### config.mk
export PLATFORM = ihp-sg13g2
export DESIGN_NAME = uart_tx
export DESIGN_NICKNAME = d
export VERILOG_FILES = /design/src/rtl/uart_tx_pkg.sv /design/src/rtl/uart_baud_cnt.sv /design/src/rtl/uart_tx.sv
export SDC_FILE = /design/constraint.sdc
export NUM_CORES = 1
export LEC_CHECK = 0
export BUFFER_PORTS_ARGS = -buffer_cell sg13g2_buf_2
export CAP_MARGIN = 20
export CORE_AREA = 24 24 96 99
export CTS_BUF_LIST = sg13g2_buf_2 sg13g2_buf_4 sg13g2_buf_8
export CTS_CLUSTER_SIZE = 5
export DETAILED_ROUTE_END_ITERATION = 8
export DIE_AREA = 0 0 120 123
export PLACE_DENSITY_LB_ADDON = 0.3
export SYNTH_ARGS = -nofsm -noshare
export SYNTH_HDL_FRONTEND = slang
export SYNTH_SLANG_ARGS = --single-unit
### constraint.sdc
create_clock -name clk_3125 -period 1.3 [get_ports clk_3125]
set_input_delay 0.065 -clock clk_3125 [delete_from_list [all_inputs] [get_ports clk_3125]]
set_output_delay 0.065 -clock clk_3125 [all_outputs]
set_load 0.01 [all_outputs]
### src/rtl/uart_tx_pkg.sv
// Shared UART constants, FSM state encoding and parity helper.
// The receiver imports the same definitions.
package uart_tx_pkg;

  localparam int CLKS_PER_BIT_DEF = 14;
  localparam int DATA_BITS        = 8;
  localparam int FRAME_BITS       = 11;

  typedef enum logic [2:0] {
    ST_IDLE   = 3'd0,
    ST_START  = 3'd1,
    ST_DATA   = 3'd2,
    ST_PARITY = 3'd3,
    ST_STOP   = 3'd4
  } tx_state_e;

  // Even parity: the parity bit makes the total number of ones even.
  function automatic logic even_parity(input logic [DATA_BITS-1:0] d);
    return ^d;
  endfunction

endpackage

### src/rtl/uart_baud_cnt.sv
// Bit-period counter: counts 0..CLKS_PER_BIT-1 while enabled and
// flags the last cycle of each bit period with wrap.
module uart_baud_cnt #(
  parameter int CLKS_PER_BIT = 14
) (
  input  logic clk,
  input  logic rst,
  input  logic clr,
  input  logic en,
  output logic wrap
);

  localparam int CNT_W = (CLKS_PER_BIT > 1) ? $clog2(CLKS_PER_BIT) : 1;
  localparam logic [CNT_W-1:0] LAST = CNT_W'(CLKS_PER_BIT - 1);

  logic [CNT_W-1:0] cnt_q;
  logic [CNT_W-1:0] cnt_d;

  assign wrap = en && (cnt_q == LAST) && !clr;

  always_comb begin
    cnt_d = cnt_q;
    if (clr) begin
      cnt_d = '0;
    end else if (en) begin
      cnt_d = (cnt_q == LAST) ? '0 : cnt_q + CNT_W'(1);
    end
  end

  always_ff @(posedge clk or posedge rst) begin
    if (rst) begin
      cnt_q <= '0;
    end else begin
      cnt_q <= cnt_d;
    end
  end

endmodule

### src/rtl/uart_tx.sv
// UART transmitter: start bit, 8 data bits MSB first, even parity, stop bit.
// Every output is a flop; tx falls on the same edge that accepts tx_start.
module uart_tx
  import uart_tx_pkg::*;
#(
  parameter int CLKS_PER_BIT = CLKS_PER_BIT_DEF
) (
  input  logic                 clk_3125,
  input  logic                 rst,
  input  logic                 tx_start,
  input  logic [DATA_BITS-1:0] tx_data,
  output logic                 tx,
  output logic                 tx_busy,
  output logic                 tx_done
);

  tx_state_e            state_q, state_d;
  logic [DATA_BITS-1:0] shift_q, shift_d;
  logic                 parity_q, parity_d;
  logic [2:0]           bit_cnt_q, bit_cnt_d;
  logic                 tx_q, tx_d;
  logic                 busy_q, busy_d;
  logic                 done_q, done_d;
  logic                 baud_clr;
  logic                 baud_en;
  logic                 baud_wrap;

  assign baud_en = (state_q != ST_IDLE);

  uart_baud_cnt #(
    .CLKS_PER_BIT(CLKS_PER_BIT)
  ) u_baud_cnt (
    .clk  (clk_3125),
    .rst  (rst),
    .clr  (baud_clr),
    .en   (baud_en),
    .wrap (baud_wrap)
  );

  always_comb begin
    state_d   = state_q;
    shift_d   = shift_q;
    parity_d  = parity_q;
    bit_cnt_d = bit_cnt_q;
    tx_d      = tx_q;
    busy_d    = busy_q;
    done_d    = 1'b0;
    baud_clr  = 1'b0;

    unique case (state_q)
      ST_IDLE: begin
        tx_d = 1'b1;
        if (tx_start) begin
          shift_d   = tx_data;
          parity_d  = even_parity(tx_data);
          bit_cnt_d = '0;
          state_d   = ST_START;
          tx_d      = 1'b0;
          busy_d    = 1'b1;
          baud_clr  = 1'b1;
        end
      end
      ST_START: begin
        if (baud_wrap) begin
          state_d = ST_DATA;
          tx_d    = shift_q[DATA_BITS-1];
        end
      end
      ST_DATA: begin
        if (baud_wrap) begin
          // The shift register always presents the bit in flight at its MSB.
          shift_d   = shift_q << 1;
          bit_cnt_d = bit_cnt_q + 3'd1;
          if (bit_cnt_q == 3'(DATA_BITS - 1)) begin
            state_d = ST_PARITY;
            tx_d    = parity_q;
          end else begin
            tx_d = shift_q[DATA_BITS-2];
          end
        end
      end
      ST_PARITY: begin
        if (baud_wrap) begin
          state_d = ST_STOP;
          tx_d    = 1'b1;
        end
      end
      ST_STOP: begin
        if (baud_wrap) begin
          state_d = ST_IDLE;
          tx_d    = 1'b1;
          busy_d  = 1'b0;
          done_d  = 1'b1;
        end
      end
      default: begin
        state_d = ST_IDLE;
        tx_d    = 1'b1;
        busy_d  = 1'b0;
      end
    endcase
  end

  always_ff @(posedge clk_3125 or posedge rst) begin
    if (rst) begin
      state_q   <= ST_IDLE;
      bit_cnt_q <= '0;
      tx_q      <= 1'b1;
      busy_q    <= 1'b0;
      done_q    <= 1'b0;
    end else begin
      state_q   <= state_d;
      bit_cnt_q <= bit_cnt_d;
      tx_q      <= tx_d;
      busy_q    <= busy_d;
      done_q    <= done_d;
    end
  end

  // Payload holds no control meaning, so it is left out of reset.
  always_ff @(posedge clk_3125) begin
    shift_q  <= shift_d;
    parity_q <= parity_d;
  end

  assign tx      = tx_q;
  assign tx_busy = busy_q;
  assign tx_done = done_q;

endmodule

* Yosys cells after proc, flatten, opt, wreduce, memory -nomap -nowiden
Cells that the tools add are included.
** Storage, ports and cells
- Flip-flop bits (word level) :: 22
- Input bits :: 11
- Logic and storage cells :: 68
** Cells by class
- Add/subtract/negate cells :: 2
- Eq/ne operators :: 13
- Muxes and demuxes :: 29
- Bitwise gates (word level) :: 1
- Reduce and logical (&&, ||, !) cells :: 15
** Operators by type and width (count)
- $mux W3 :: 8
- $mux W8 :: 2
- $pmux W8 S2 :: 1
- $pmux W3 S5 :: 1
- $mux W4 :: 3
- $ne A2 B2 Y1 const B :: 6
- $mux W1 :: 11
- $reduce_and A3 Y1 :: 3
- $reduce_xor A8 Y1 :: 1
- $eq A3 B2 Y1 const B :: 2
- $eq A3 B3 Y1 const B :: 2
- $pmux W3 S2 :: 1
- $reduce_and A6 Y1 :: 1
- $add A4 B1 Y4 const B :: 1
- $eq A4 B4 Y1 const B :: 1
- $pmux W1 S4 :: 1
- $reduce_bool A2 Y1 :: 2
- $add A3 B1 Y3 const B :: 1
- $eq A3 B1 Y1 const B :: 1
- $logic_not A3 Y1 :: 1
- $pmux W1 S3 :: 1
- $reduce_bool A3 Y1 :: 1
- $reduce_or A3 Y1 :: 1
- $logic_and A1 B1 Y1 :: 2
- 5 further kinds :: 5

* Longest topological paths before layout
Gate-level depths: netlist of the first run.
- Word-level depth :: 6
- Mapped depth :: 7

* Cells and area by module
A second synthesis of the first run with hierarchy kept.
** Unflattened totals
- Cells, all modules :: 118
- Area, all modules :: 2146.4 µm²
** Modules (own cells, without submodules)
- uart_tx :: times used 1, cells an instance 96, area each 1781.7 µm², sequential area each 881.8 µm²
- uart_baud_cnt :: times used 1, cells an instance 22, area each 364.7 µm², sequential area each 196.0 µm²

* Worst setup path after synthesis of the first run
Ideal clock, no wire load.
- Kind :: flip-flop to flip-flop
- From :: register state_q[2]
- To :: register shift_q[6]
- Data arrival time :: 0.917 ns
- Path slack :: 0.265 ns
- Cell stages (with the launch flop) :: 7
- Path buffers :: 2
- Path through :: dfrbpq_1 > buf_16 > nand2b_2 > nor2_2 > a21oi_2 > buf_8 > mux2_1
** On the way
- Word-level cells in the longest chain between the ends :: 6
- Elaborated cells on any way between the ends :: 12
- Classes of those cells :: eq/ne (3); mux (2); reduce/logical (7)
** Ends and longest elaborated chain
- start, declared :: RTL line uart_tx.sv:17 : tx_state_e state_q, state_d;
- start signal, assigned :: RTL line uart_tx.sv:112 : state_q <= state_d;
- $logic_not A3 Y1 :: RTL line uart_tx.sv:50 : unique case (state_q)
- $mux W1 :: RTL line uart_tx.sv:50
- $logic_not A1 Y1 :: RTL line uart_baud_cnt.sv:19 : assign wrap = en && (cnt_q == LAST) && !clr;
- $logic_and A1 B1 Y1 :: RTL line uart_baud_cnt.sv:19
- $ne A2 B2 Y1 (no source line)
- $reduce_and A3 Y1 (no source line)
- end signal, assigned :: RTL line uart_tx.sv:122 : shift_q <= shift_d;
- end, declared :: RTL line uart_tx.sv:18 : logic [DATA_BITS-1:0] shift_q, shift_d;
Several ways; a longest one is shown, not always the timed one.
A chain may end at the register's enable or synchronous reset.

* Final worst setup path of the first run
Ends and elaborated chain as after synthesis.

==> results of run 1 <==
[per-layer routing]
metal	wire, µm	global-route usage (%)
Metal2	1900	8.38
Metal4	18	0
Metal3	1420	4.99
Metal5	0	0
[critical path, stage by stage (launching register included)]
cell	delay (ns)
dfrbpq_1	0.23
nand2b_2	0.15
nor2_2	0.12
buf_1	0.19
mux2_2	0.22
mux2_1	0.11
[logic make-up after synthesis]
kind of cell / Yosys count
and+or+nand+nor: 29
AOI/OAI and AO/OA: 27
DFF: 22
muxes: 16
buffers and inverters: 10
xor gates and xnor gates: 8
other: 1
[where the power goes]
| part | total, W | internal (W) | switching (W) |
|---|---|---|---|
| clock | 0.000287 | 0.000146 | 0.000140 |
| combinational | 0.000550 | 0.000293 | 0.000256 |
| sequential | 0.00142 | 0.00127 | 0.000155 |
[flip-flops by register name (all words and copies together) (netlist names)]
name,flops
tx,1
state_q,3
parity_q,1
bit_cnt_q,3
u_baud_cnt.cnt_q,4
tx_busy,1
tx_done,1
shift_q,8
[cells in the final DEF, fill, tap and decap left out, types with 2 or more instances in the layout]
| master | n |
|---|---|
| a21o_1 | 3 |
| a21oi_1 | 7 |
| a22oi_1 | 2 |
| buf_1 | 8 |
| buf_2 | 13 |
| buf_4 | 5 |
| dfrbpq_1 | 22 |
| inv_1 | 8 |
| mux2_1 | 11 |
| mux2_2 | 5 |
| nand2b_1 | 3 |
| nand2b_2 | 2 |
| nand3_1 | 5 |
| nand4_1 | 3 |
| nor2_1 | 6 |
| nor3_1 | 2 |
| o21ai_1 | 14 |
| tiehi | 9 |
| xnor2_1 | 7 |
[layout make-up]
cell class	instances	share of cell area [%]
repair buffers	21	7.29
multi-input cells	80	40.1
tie cells	9	2.70
clock buffers	5	3.01
clock inverters	2	0.451
inverters	7	1.80
flip-flops and latches	22	44.6
[worst max path at each step]
| stage | start | depth (start not counted) | slack (ns) | endpoint |
|---|---|---|---|---|
| 6_report | state_q[2]$_DFFE_PP0P_ | 5 | 0.16 | shift_q[6]$_DFFE_PP_ |
| 5_1_grt | state_q[2]$_DFFE_PP0P_ | 5 | 0.06 | shift_q[6]$_DFFE_PP_ |
| 4_1_cts | state_q[2]$_DFFE_PP0P_ | 5 | 0.15 | shift_q[6]$_DFFE_PP_ |
| 3_5_place_dp | state_q[2]$_DFFE_PP0P_ | 5 | 0.16 | shift_q[6]$_DFFE_PP_ |
| 3_3_place_gp | state_q[2]$_DFFE_PP0P_ | 5 | 0.18 | shift_q[1]$_DFFE_PP_ |
| 2_1_floorplan | state_q[2]$_DFFE_PP0P_ | 6 | 0.26 | shift_q[6]$_DFFE_PP_ |
[metrics by stage]
| stage | area, µm² | power, W | util [%] | setup WS (ns) | hold WS (ns) |
|---|---|---|---|---|---|
| 6_report | 2410 | 0.00226 | 46.7 | 0.155 | 0.112 |
| 5_1_grt | 2410 | 0.00238 | 46.7 | 0.0586 | 0.124 |
| 4_1_cts | 2410 | 0.00228 | 46.7 | 0.146 | 0.101 |
| 3_5_place_dp | 2330 | 0.00198 | 45.1 | 0.162 | 0.288 |
| 3_3_place_gp | 2330 | 0.00195 | 45.1 | 0.179 | 0.288 |
| 2_1_floorplan | 2270 | 0.00190 | - | 0.265 | 0.190 |
==> results.toml, run 1 <==
[status]
status = "completed"

[worst_hold_path]
hold_class = "input port to flop"
min_from = "tx_data[0]"
min_to = "shift_q[0]$_SDFFCE_PP0P_"
worstHoldPathCells = 3

[synth]
synth_cells = 113
synth_simple_gate_area_share_pct = 13.0
synth_top_cells_by_area = "dfrbpq_1 (49%), mux2_1 (9.0%), o21ai_1 (5.7%), xnor2_1 (4.6%), mux2_2 (4.5%)"
synth_xor_area_share_pct = 5.25
synth_most_common_cell = "dfrbpq_1"
synthTopCellsByCount = "dfrbpq_1 (22), o21ai_1 (14), mux2_1 (11)"
muxShareOfSynthArea_pct = 13.5
yosysSeqAreaShare_pct = 48.7
ys_warn_count = 1
ys.flop_type = "dfrbpq_1"
syn_avg_cell_area_um2 = 19.6
yosys.cell_types.count = 29
synth_compound_area_share_pct = 12.0
synth-seq-cells = 22
synth_top_area_share_pct = 48.7
synth_comb_area_leader = "multiplexers"
synth_top_area_cell = "dfrbpq_1"
synth_area_um2 = 2210

[critical_path]
worstPathRequired_ns = 1.37
worstPathMaxFanout = 6
r2r_end = "shift_q[6]$_DFFE_PP_"
rrSetupSlack_ns = 0.16
rr_worst_depth = 5
startpoint_type = "flop"
critPathKind = "flop to flop"
end_kind = "flop"
r2r_start = "state_q[2]$_DFFE_PP0P_"
cp.arrival_ns = 1.21

[power_and_ir_drop]
p_per_area_nw_per_um2 = 935
ir_worst_vdd_mv = 6.85
p_leak_nw = 180

[finish]
nFillCells = 318
final-seq-area_um2 = 1080
area_growth_pct = 9.19
n_antenna_cell = 0
nNetsFinal = 157
final_cells = 146
multi_input_area_um2 = 969
drive_gt1_share_pct = 19.9

[clock_tree]
cts-hold-fix-buffers = 0
htreeDepth = 2
cts.path.max_buffers = 2
cts.sink_count = 22
clk_pin_slew_ns = 0.04
ctsResizeCount = 0
insertion_delay_ns = 0.19
postCtsSetupBuffers = 0
cts_root_buf = "buf_4"
cts_inserted_buffers = 5
cts_tree = "built"

[grt]
grt_pass1_vias = 864
grt_usage_pct = 3.26
grt_max_degree = 9
antenna_found_initial = 0
grt_pass1_wl_mm = 5.28
grt.overflow.total = 0

[floorplan]
start_util_pct = 42.8
die-area_um2 = 14800
io_pins = 14
die_h_um = 123
dieWidth_um = 120
taps = 0
core_um2 = 5170
core.rowCount = 19

[sta]
slew_headroom_pct = 91.1
final.period_utilization_pct = 88.0
max_freq_mhz = 874
drv_fanout = 0
worstMarginPinSlew_ns = 0.222
rsz0062_at_grt = "false"
period_needed_ns = 1.14
setup_violations = 0
fin_skew_ns = 0.00479
fin_setup_tns_ns = 0
slew_viol_final = 0
hold_violations = 0

[run]
cap_viol_max_count = 0

[place]
hpwlAfterDp_mm = 2.66
dpl.cell_count = 139
port_buffers = 13
gp_congestion = 0.479

[drt]
first_iter_violations = 28
ant_nets = 0
dr_total_vias = 862
firstDrtPassIters = 4
drt-total-wl_mm = 3.34
drc = 0
wl_per_cell_um = 22.8
routed_via_density = 5.90
(Power assumes the default switching activity.)
==> run 2: changes to the inputs <==
--- a/config.mk
+++ b/config.mk
@@ -7,11 +7,11 @@
 export LEC_CHECK = 0
 export BUFFER_PORTS_ARGS = -buffer_cell sg13g2_buf_2
 export CAP_MARGIN = 20
-export CORE_AREA = 24 24 96 99
+export CORE_AREA = 18 18 90 93
 export CTS_BUF_LIST = sg13g2_buf_2 sg13g2_buf_4 sg13g2_buf_8
 export CTS_CLUSTER_SIZE = 5
 export DETAILED_ROUTE_END_ITERATION = 8
-export DIE_AREA = 0 0 120 123
+export DIE_AREA = 0 0 108 111
 export PLACE_DENSITY_LB_ADDON = 0.3
 export SYNTH_ARGS = -nofsm -noshare
 export SYNTH_HDL_FRONTEND = slang
==> constraint.sdc (replaced) <==
create_clock -name clk_3125 -period 1.3 [get_ports clk_3125]
set_input_delay 0.065 -clock clk_3125 [delete_from_list [all_inputs] [get_ports clk_3125]]
set_output_delay 0.065 -clock clk_3125 [all_outputs]
set_load 0.02 [all_outputs]
==> run 2 against run 1 <==
Effect of this change: clock power grew 2%; power is 0.56% higher; first-iteration DRC count grew 64%; maximum frequency shrank 0.30%; setup slack worse by 0.0035 ns; critical path depth did not move; critical endpoint is now shift_q[2]$_DFFE_PP_.
==> results.toml, run 2 (synthesis gave the netlist of run 1 again) <==
[drt]
drc = 0
drt-total-wl_mm = 3.36
firstDrtPassIters = 4
first_iter_violations = 46
ant_nets = 0
routed_via_density = 5.97
wl_per_cell_um = 23.0
dr_total_vias = 872

[critical_path]
cp-startpoint = "state_q[2]$_DFFE_PP0P_"
worstPathMaxFanout = 7
r2r_end = "shift_q[2]$_DFFE_PP_"
path_cells = "nand2b_2 -> nor2_2 -> buf_1 -> mux2_2 -> mux2_1"
cp.arrival_ns = 1.23
slowest_delay_ns = 0.23
r2r_start = "state_q[2]$_DFFE_PP0P_"
critPathCapture = "shift_q[2]$_DFFE_PP_"
cp_slowest_cell = "mux2_2"
critPathKind = "flop to flop"
rrSetupSlack_ns = 0.15
end_kind = "flop"
startpoint_type = "flop"
worstPathRequired_ns = 1.38
rr_worst_depth = 5

[sta]
hold_violations = 0
drv_fanout = 0
fin_setup_tns_ns = 0
final.period_utilization_pct = 88.3
rsz0062_at_grt = "false"
slew_headroom_pct = 90.0
worstMarginPinSlew_ns = 0.250
period_needed_ns = 1.15
fin_skew_ns = 0.00448
slew_viol_final = 0
max_freq_mhz = 871
setup_violations = 0

[place]
gp_congestion = 0.488
hpwlAfterDp_mm = 2.63
port_buffers = 13

[finish]
regMostFlops = "shift_q"
area_growth_pct = 9.19
nNetsFinal = 157
final_common_cell = "dfrbpq_1"
drive_gt1_share_pct = 19.9
final_cell_mix = "dfrbpq_1 (22), o21ai_1 (14), buf_2 (13), mux2_1 (11), tiehi (9)"
n_antenna_cell = 0
largest_reg_flops = 8
largestRegisters = "shift_q (8), u_baud_cnt.cnt_q (4)"

[clock_tree]
ctsResizeCount = 0
htreeDepth = 2
cts.path.max_buffers = 2
cts_tree = "built"
cts_root_buf = "buf_4"
cts.sink_count = 22
cts-hold-fix-buffers = 0
insertion_delay_ns = 0.19
clk_pin_slew_ns = 0.04
cts_inserted_buffers = 5
postCtsSetupBuffers = 0

[floorplan]
core.rowCount = 19
io_pins = 14
start_util_pct = 43.1
dieWidth_um = 108
taps = 0
core_um2 = 5140
die-area_um2 = 12000
die_h_um = 111

[grt]
grt_max_degree = 9
antenna_found_initial = 0
grt_pass1_wl_mm = 5.63
grt_usage_pct = 4.34
grt.overflow.total = 0
grt_pass1_vias = 946

[worst_hold_path]
hold_class = "input port to flop"

[run]
cap_viol_max_count = 0

[power_and_ir_drop]
power_w = 0.00227
p_per_area_nw_per_um2 = 940
p_leak_nw = 181
ir_worst_vdd_mv = 4.45

[status]
status = "completed"
run 2: cell counts in the layout (fill, tap and decap cells not counted):
No cell type changed its count.
run 2: worst max-delay path: cells and delay by family (launching register included):
kind	cells	cell delay, ns
buffers and inverters	1	0.22
DFF	1	0.22
muxes	2	0.35
and+or+nand+nor	2	0.24
run 2: layer usage:
metal	wire length, µm	up-vias	track usage, %
Metal1	-	473	-
Metal2	1850	391	11.8
Metal3	1470	8	6.40
Metal4	45	0	0
Metal5	0	-	0
run 2: worst min-delay path by stage:
| stage | from | endpoint | slack, ns | cells past startpoint |
|---|---|---|---|---|
| after floorplan | tx_data[0] | shift_q[0]$_SDFFCE_PP0P_ | 0.19 | 2 |
| after global placement | tx$_DFFE_PP1P_ | tx$_DFFE_PP1P_ | 0.28 | 2 |
| after detailed placement | tx_data[0] | shift_q[0]$_SDFFCE_PP0P_ | 0.28 | 3 |
| after CTS | tx_data[0] | shift_q[0]$_SDFFCE_PP0P_ | 0.06 | 3 |
| after global routing | tx_data[0] | shift_q[0]$_SDFFCE_PP0P_ | 0.07 | 3 |
| final | tx_data[0] | shift_q[0]$_SDFFCE_PP0P_ | 0.07 | 3 |
run 2: cell type report:
class | instances | area [µm²]
multi-input combinational | 80 | 969
timing repair buffer | 21 | 176
sequential | 22 | 1080
fill | 306 | 2720
inverter | 7 | 43.5
clock inverter | 2 | 10.9
tie | 9 | 65.3
clock buffer | 5 | 72.6
run 2: metrics by stage:
stage / cell area (µm²) / instances / utilization, % / hold WS (ns) / worst slack, ns
3_5_place_dp: 2330 / 139 / 45.4 / 0.276 / 0.171
4_1_cts: 2410 / 146 / 47.0 / 0.0640 / 0.151
3_3_place_gp: 2330 / 139 / 45.4 / 0.284 / 0.168
2_1_floorplan: 2270 / 121 / - / 0.190 / 0.265
5_1_grt: 2410 / 146 / 47.0 / 0.0711 / 0.0480
6_report: 2410 / 146 / 47.0 / 0.0721 / 0.152
run 2: power breakdown:
group          switching (W)  internal [W]  total (W)
Combinational       0.000259      0.000294   0.000553
Clock               0.000145      0.000146   0.000292
Sequential          0.000159       0.00127    0.00143
Total               0.000563       0.00171    0.00227
==> run 3: changes to the inputs <==
==> constraint.sdc (replaced) <==
create_clock -name clk_3125 -period 1.4 [get_ports clk_3125]
set_input_delay 0.07 -clock clk_3125 [delete_from_list [all_inputs] [get_ports clk_3125]]
set_output_delay 0.07 -clock clk_3125 [all_outputs]
set_load 0.02 [all_outputs]
==> run 3 against run 2 <==
Effect of this change: critical path depth is the same; sequential power shrank 8%; sequential cell count is the same; register-to-register slack gained 0.096 ns; global-route usage is essentially flat; setup slack gained 0.096 ns; sequential share of layout area is the same; worst hold slack gained 0.018 ns; highest routed layer unchanged; count of clock-buffer cells in the layout is the same; design area is the same; critical endpoint unchanged; maximum frequency shrank 0.37%.
==> results.toml, run 3 (synthesis gave the netlist of run 1 again) <==
[drt]
routed_via_density = 5.90
wl_metal3_mm = 1.47
drt-total-wl_mm = 3.29
first_iter_violations = 85
dr_total_vias = 862
wl_per_cell_um = 22.6
wl_metal2_mm = 1.77
drc = 0
ant_nets = 0
firstDrtPassIters = 4
dr_wl_metal4_um = 57

[finish]
nFillCells = 299
final_common_cell = "dfrbpq_1"
final_cells = 146
n_antenna_cell = 0
largest_reg_flops = 8
drive_gt1_share_pct = 19.9
regMostFlops = "shift_q"
final_cell_mix = "dfrbpq_1 (22), o21ai_1 (14), buf_2 (13), mux2_1 (11), tiehi (9)"
area_growth_pct = 9.19
nNetsFinal = 157
largestRegisters = "shift_q (8), u_baud_cnt.cnt_q (4)"

[status]
status = "completed"

[critical_path]
critPathCapture = "shift_q[2]$_DFFE_PP_"
slowest_delay_ns = 0.23
worstPathMaxFanout = 8
critPathKind = "flop to flop"
rrSetupSlack_ns = 0.25
rr_worst_depth = 5
end_kind = "flop"
r2r_start = "state_q[2]$_DFFE_PP0P_"
startpoint_type = "flop"
cp_num_buf_inv = 1
cp.arrival_ns = 1.23
cp-startpoint = "state_q[2]$_DFFE_PP0P_"
crit_cells = 5
r2r_end = "shift_q[2]$_DFFE_PP_"
cp_slowest_cell = "dfrbpq_1"
worstPathRequired_ns = 1.48
cpLargestDelayFamily = "multiplexers"
path_cells = "nand2b_2 -> nor2_2 -> buf_1 -> mux2_2 -> mux2_1"

[grt]
grt_pass1_vias = 905
grt_pass1_wl_mm = 5.59
grt_usage_pct = 4.33
grt.overflow.total = 0
antenna_found_initial = 0
grt_max_degree = 9

[floorplan]
core_um2 = 5140
die-area_um2 = 12000
io_pins = 14
dieWidth_um = 108
start_util_pct = 43.1
die_h_um = 111
core.rowCount = 19
taps = 0

[clock_tree]
clk_pin_slew_ns = 0.04
cts.sink_count = 22
cts_inserted_buffers = 5
cts_tree = "built"
insertion_delay_ns = 0.19
htreeDepth = 2
cts.path.max_buffers = 2
cts_root_buf = "buf_4"
cts-hold-fix-buffers = 0
postCtsSetupBuffers = 0
ctsResizeCount = 0

[place]
gp_congestion = 0.488
port_buffers = 13
place_ws_ns = 0.256
dpl.cell_count = 139
hpwlAfterDp_mm = 2.56

[sta]
fin_skew_ns = 0.00278
slew_headroom_pct = 90.7
drv_fanout = 0
setup_violations = 0
fin_ws_ns = 0.248
slew_viol_final = 0
hold_violations = 0
period_needed_ns = 1.15
final.period_utilization_pct = 82.3
worstMarginPinSlew_ns = 0.233
rsz0062_at_grt = "false"
max_freq_mhz = 868
fin_setup_tns_ns = 0

[power_and_ir_drop]
ir_worst_vdd_mv = 6.54
p_leak_nw = 183
p_per_area_nw_per_um2 = 873

[run]
cap_viol_max_count = 0

[worst_hold_path]
hold_class = "input port to flop"
run 3: cell counts in the layout (fill, tap and decap cells not counted):
No cell type changed its count.
run 3: power by group:
part	total (W)	switching, W	internal, W
Clock	0.000271	0.000135	0.000136
Combinational	0.000515	0.000242	0.000273
Sequential	0.00132	0.000148	0.00118
Total	0.00211	0.000525	0.00158
run 3: layout make-up:
cell class                 count  area (µm²)  area share [%]
inverter                       7        43.5            1.80
clock buffer                   5        72.6            3.01
sequential                    22        1080            44.6
timing repair buffer          21         176            7.29
tie                            9        65.3            2.70
clock inverter                 2        10.9           0.451
multi-input combinational     80         969            40.1
run 3: how the worst min path moves through the flow:
stage	from	endpoint	slack, ns	cells past startpoint
final	tx_data[0]	shift_q[0]$_SDFFCE_PP0P_	0.09	3
after detailed placement	tx_data[0]	shift_q[0]$_SDFFCE_PP0P_	0.29	3
after global routing	tx_data[0]	shift_q[0]$_SDFFCE_PP0P_	0.09	3
after floorplan	tx_data[0]	shift_q[0]$_SDFFCE_PP0P_	0.19	2
after CTS	tx_data[0]	shift_q[0]$_SDFFCE_PP0P_	0.08	3
after global placement	tx$_DFFE_PP1P_	tx$_DFFE_PP1P_	0.28	2
run 3: stage by stage:
step	area [µm²]	util [%]	total power [W]	hold WS, ns
after floorplan	2270	-	0.00177	0.195
after global placement	2330	45.4	0.00183	0.284
after detailed placement	2330	45.4	0.00185	0.288
after CTS	2410	47.0	0.00213	0.0835
after global routing	2410	47.0	0.00224	0.0882
final	2410	47.0	0.00211	0.0897
run 3: worst min-delay path, stage by stage:
cell and delay (ns):
buf_2 0.07, a22oi_1 0.08, inv_1 0.03
run 3: metal layers:
metal,global-route usage [%],up-vias,share of wire [%]
Metal5,0,-,0
Metal4,0,0,1.7
Metal3,6.66,16,45
Metal2,11.4,374,54
Metal1,-,472,-
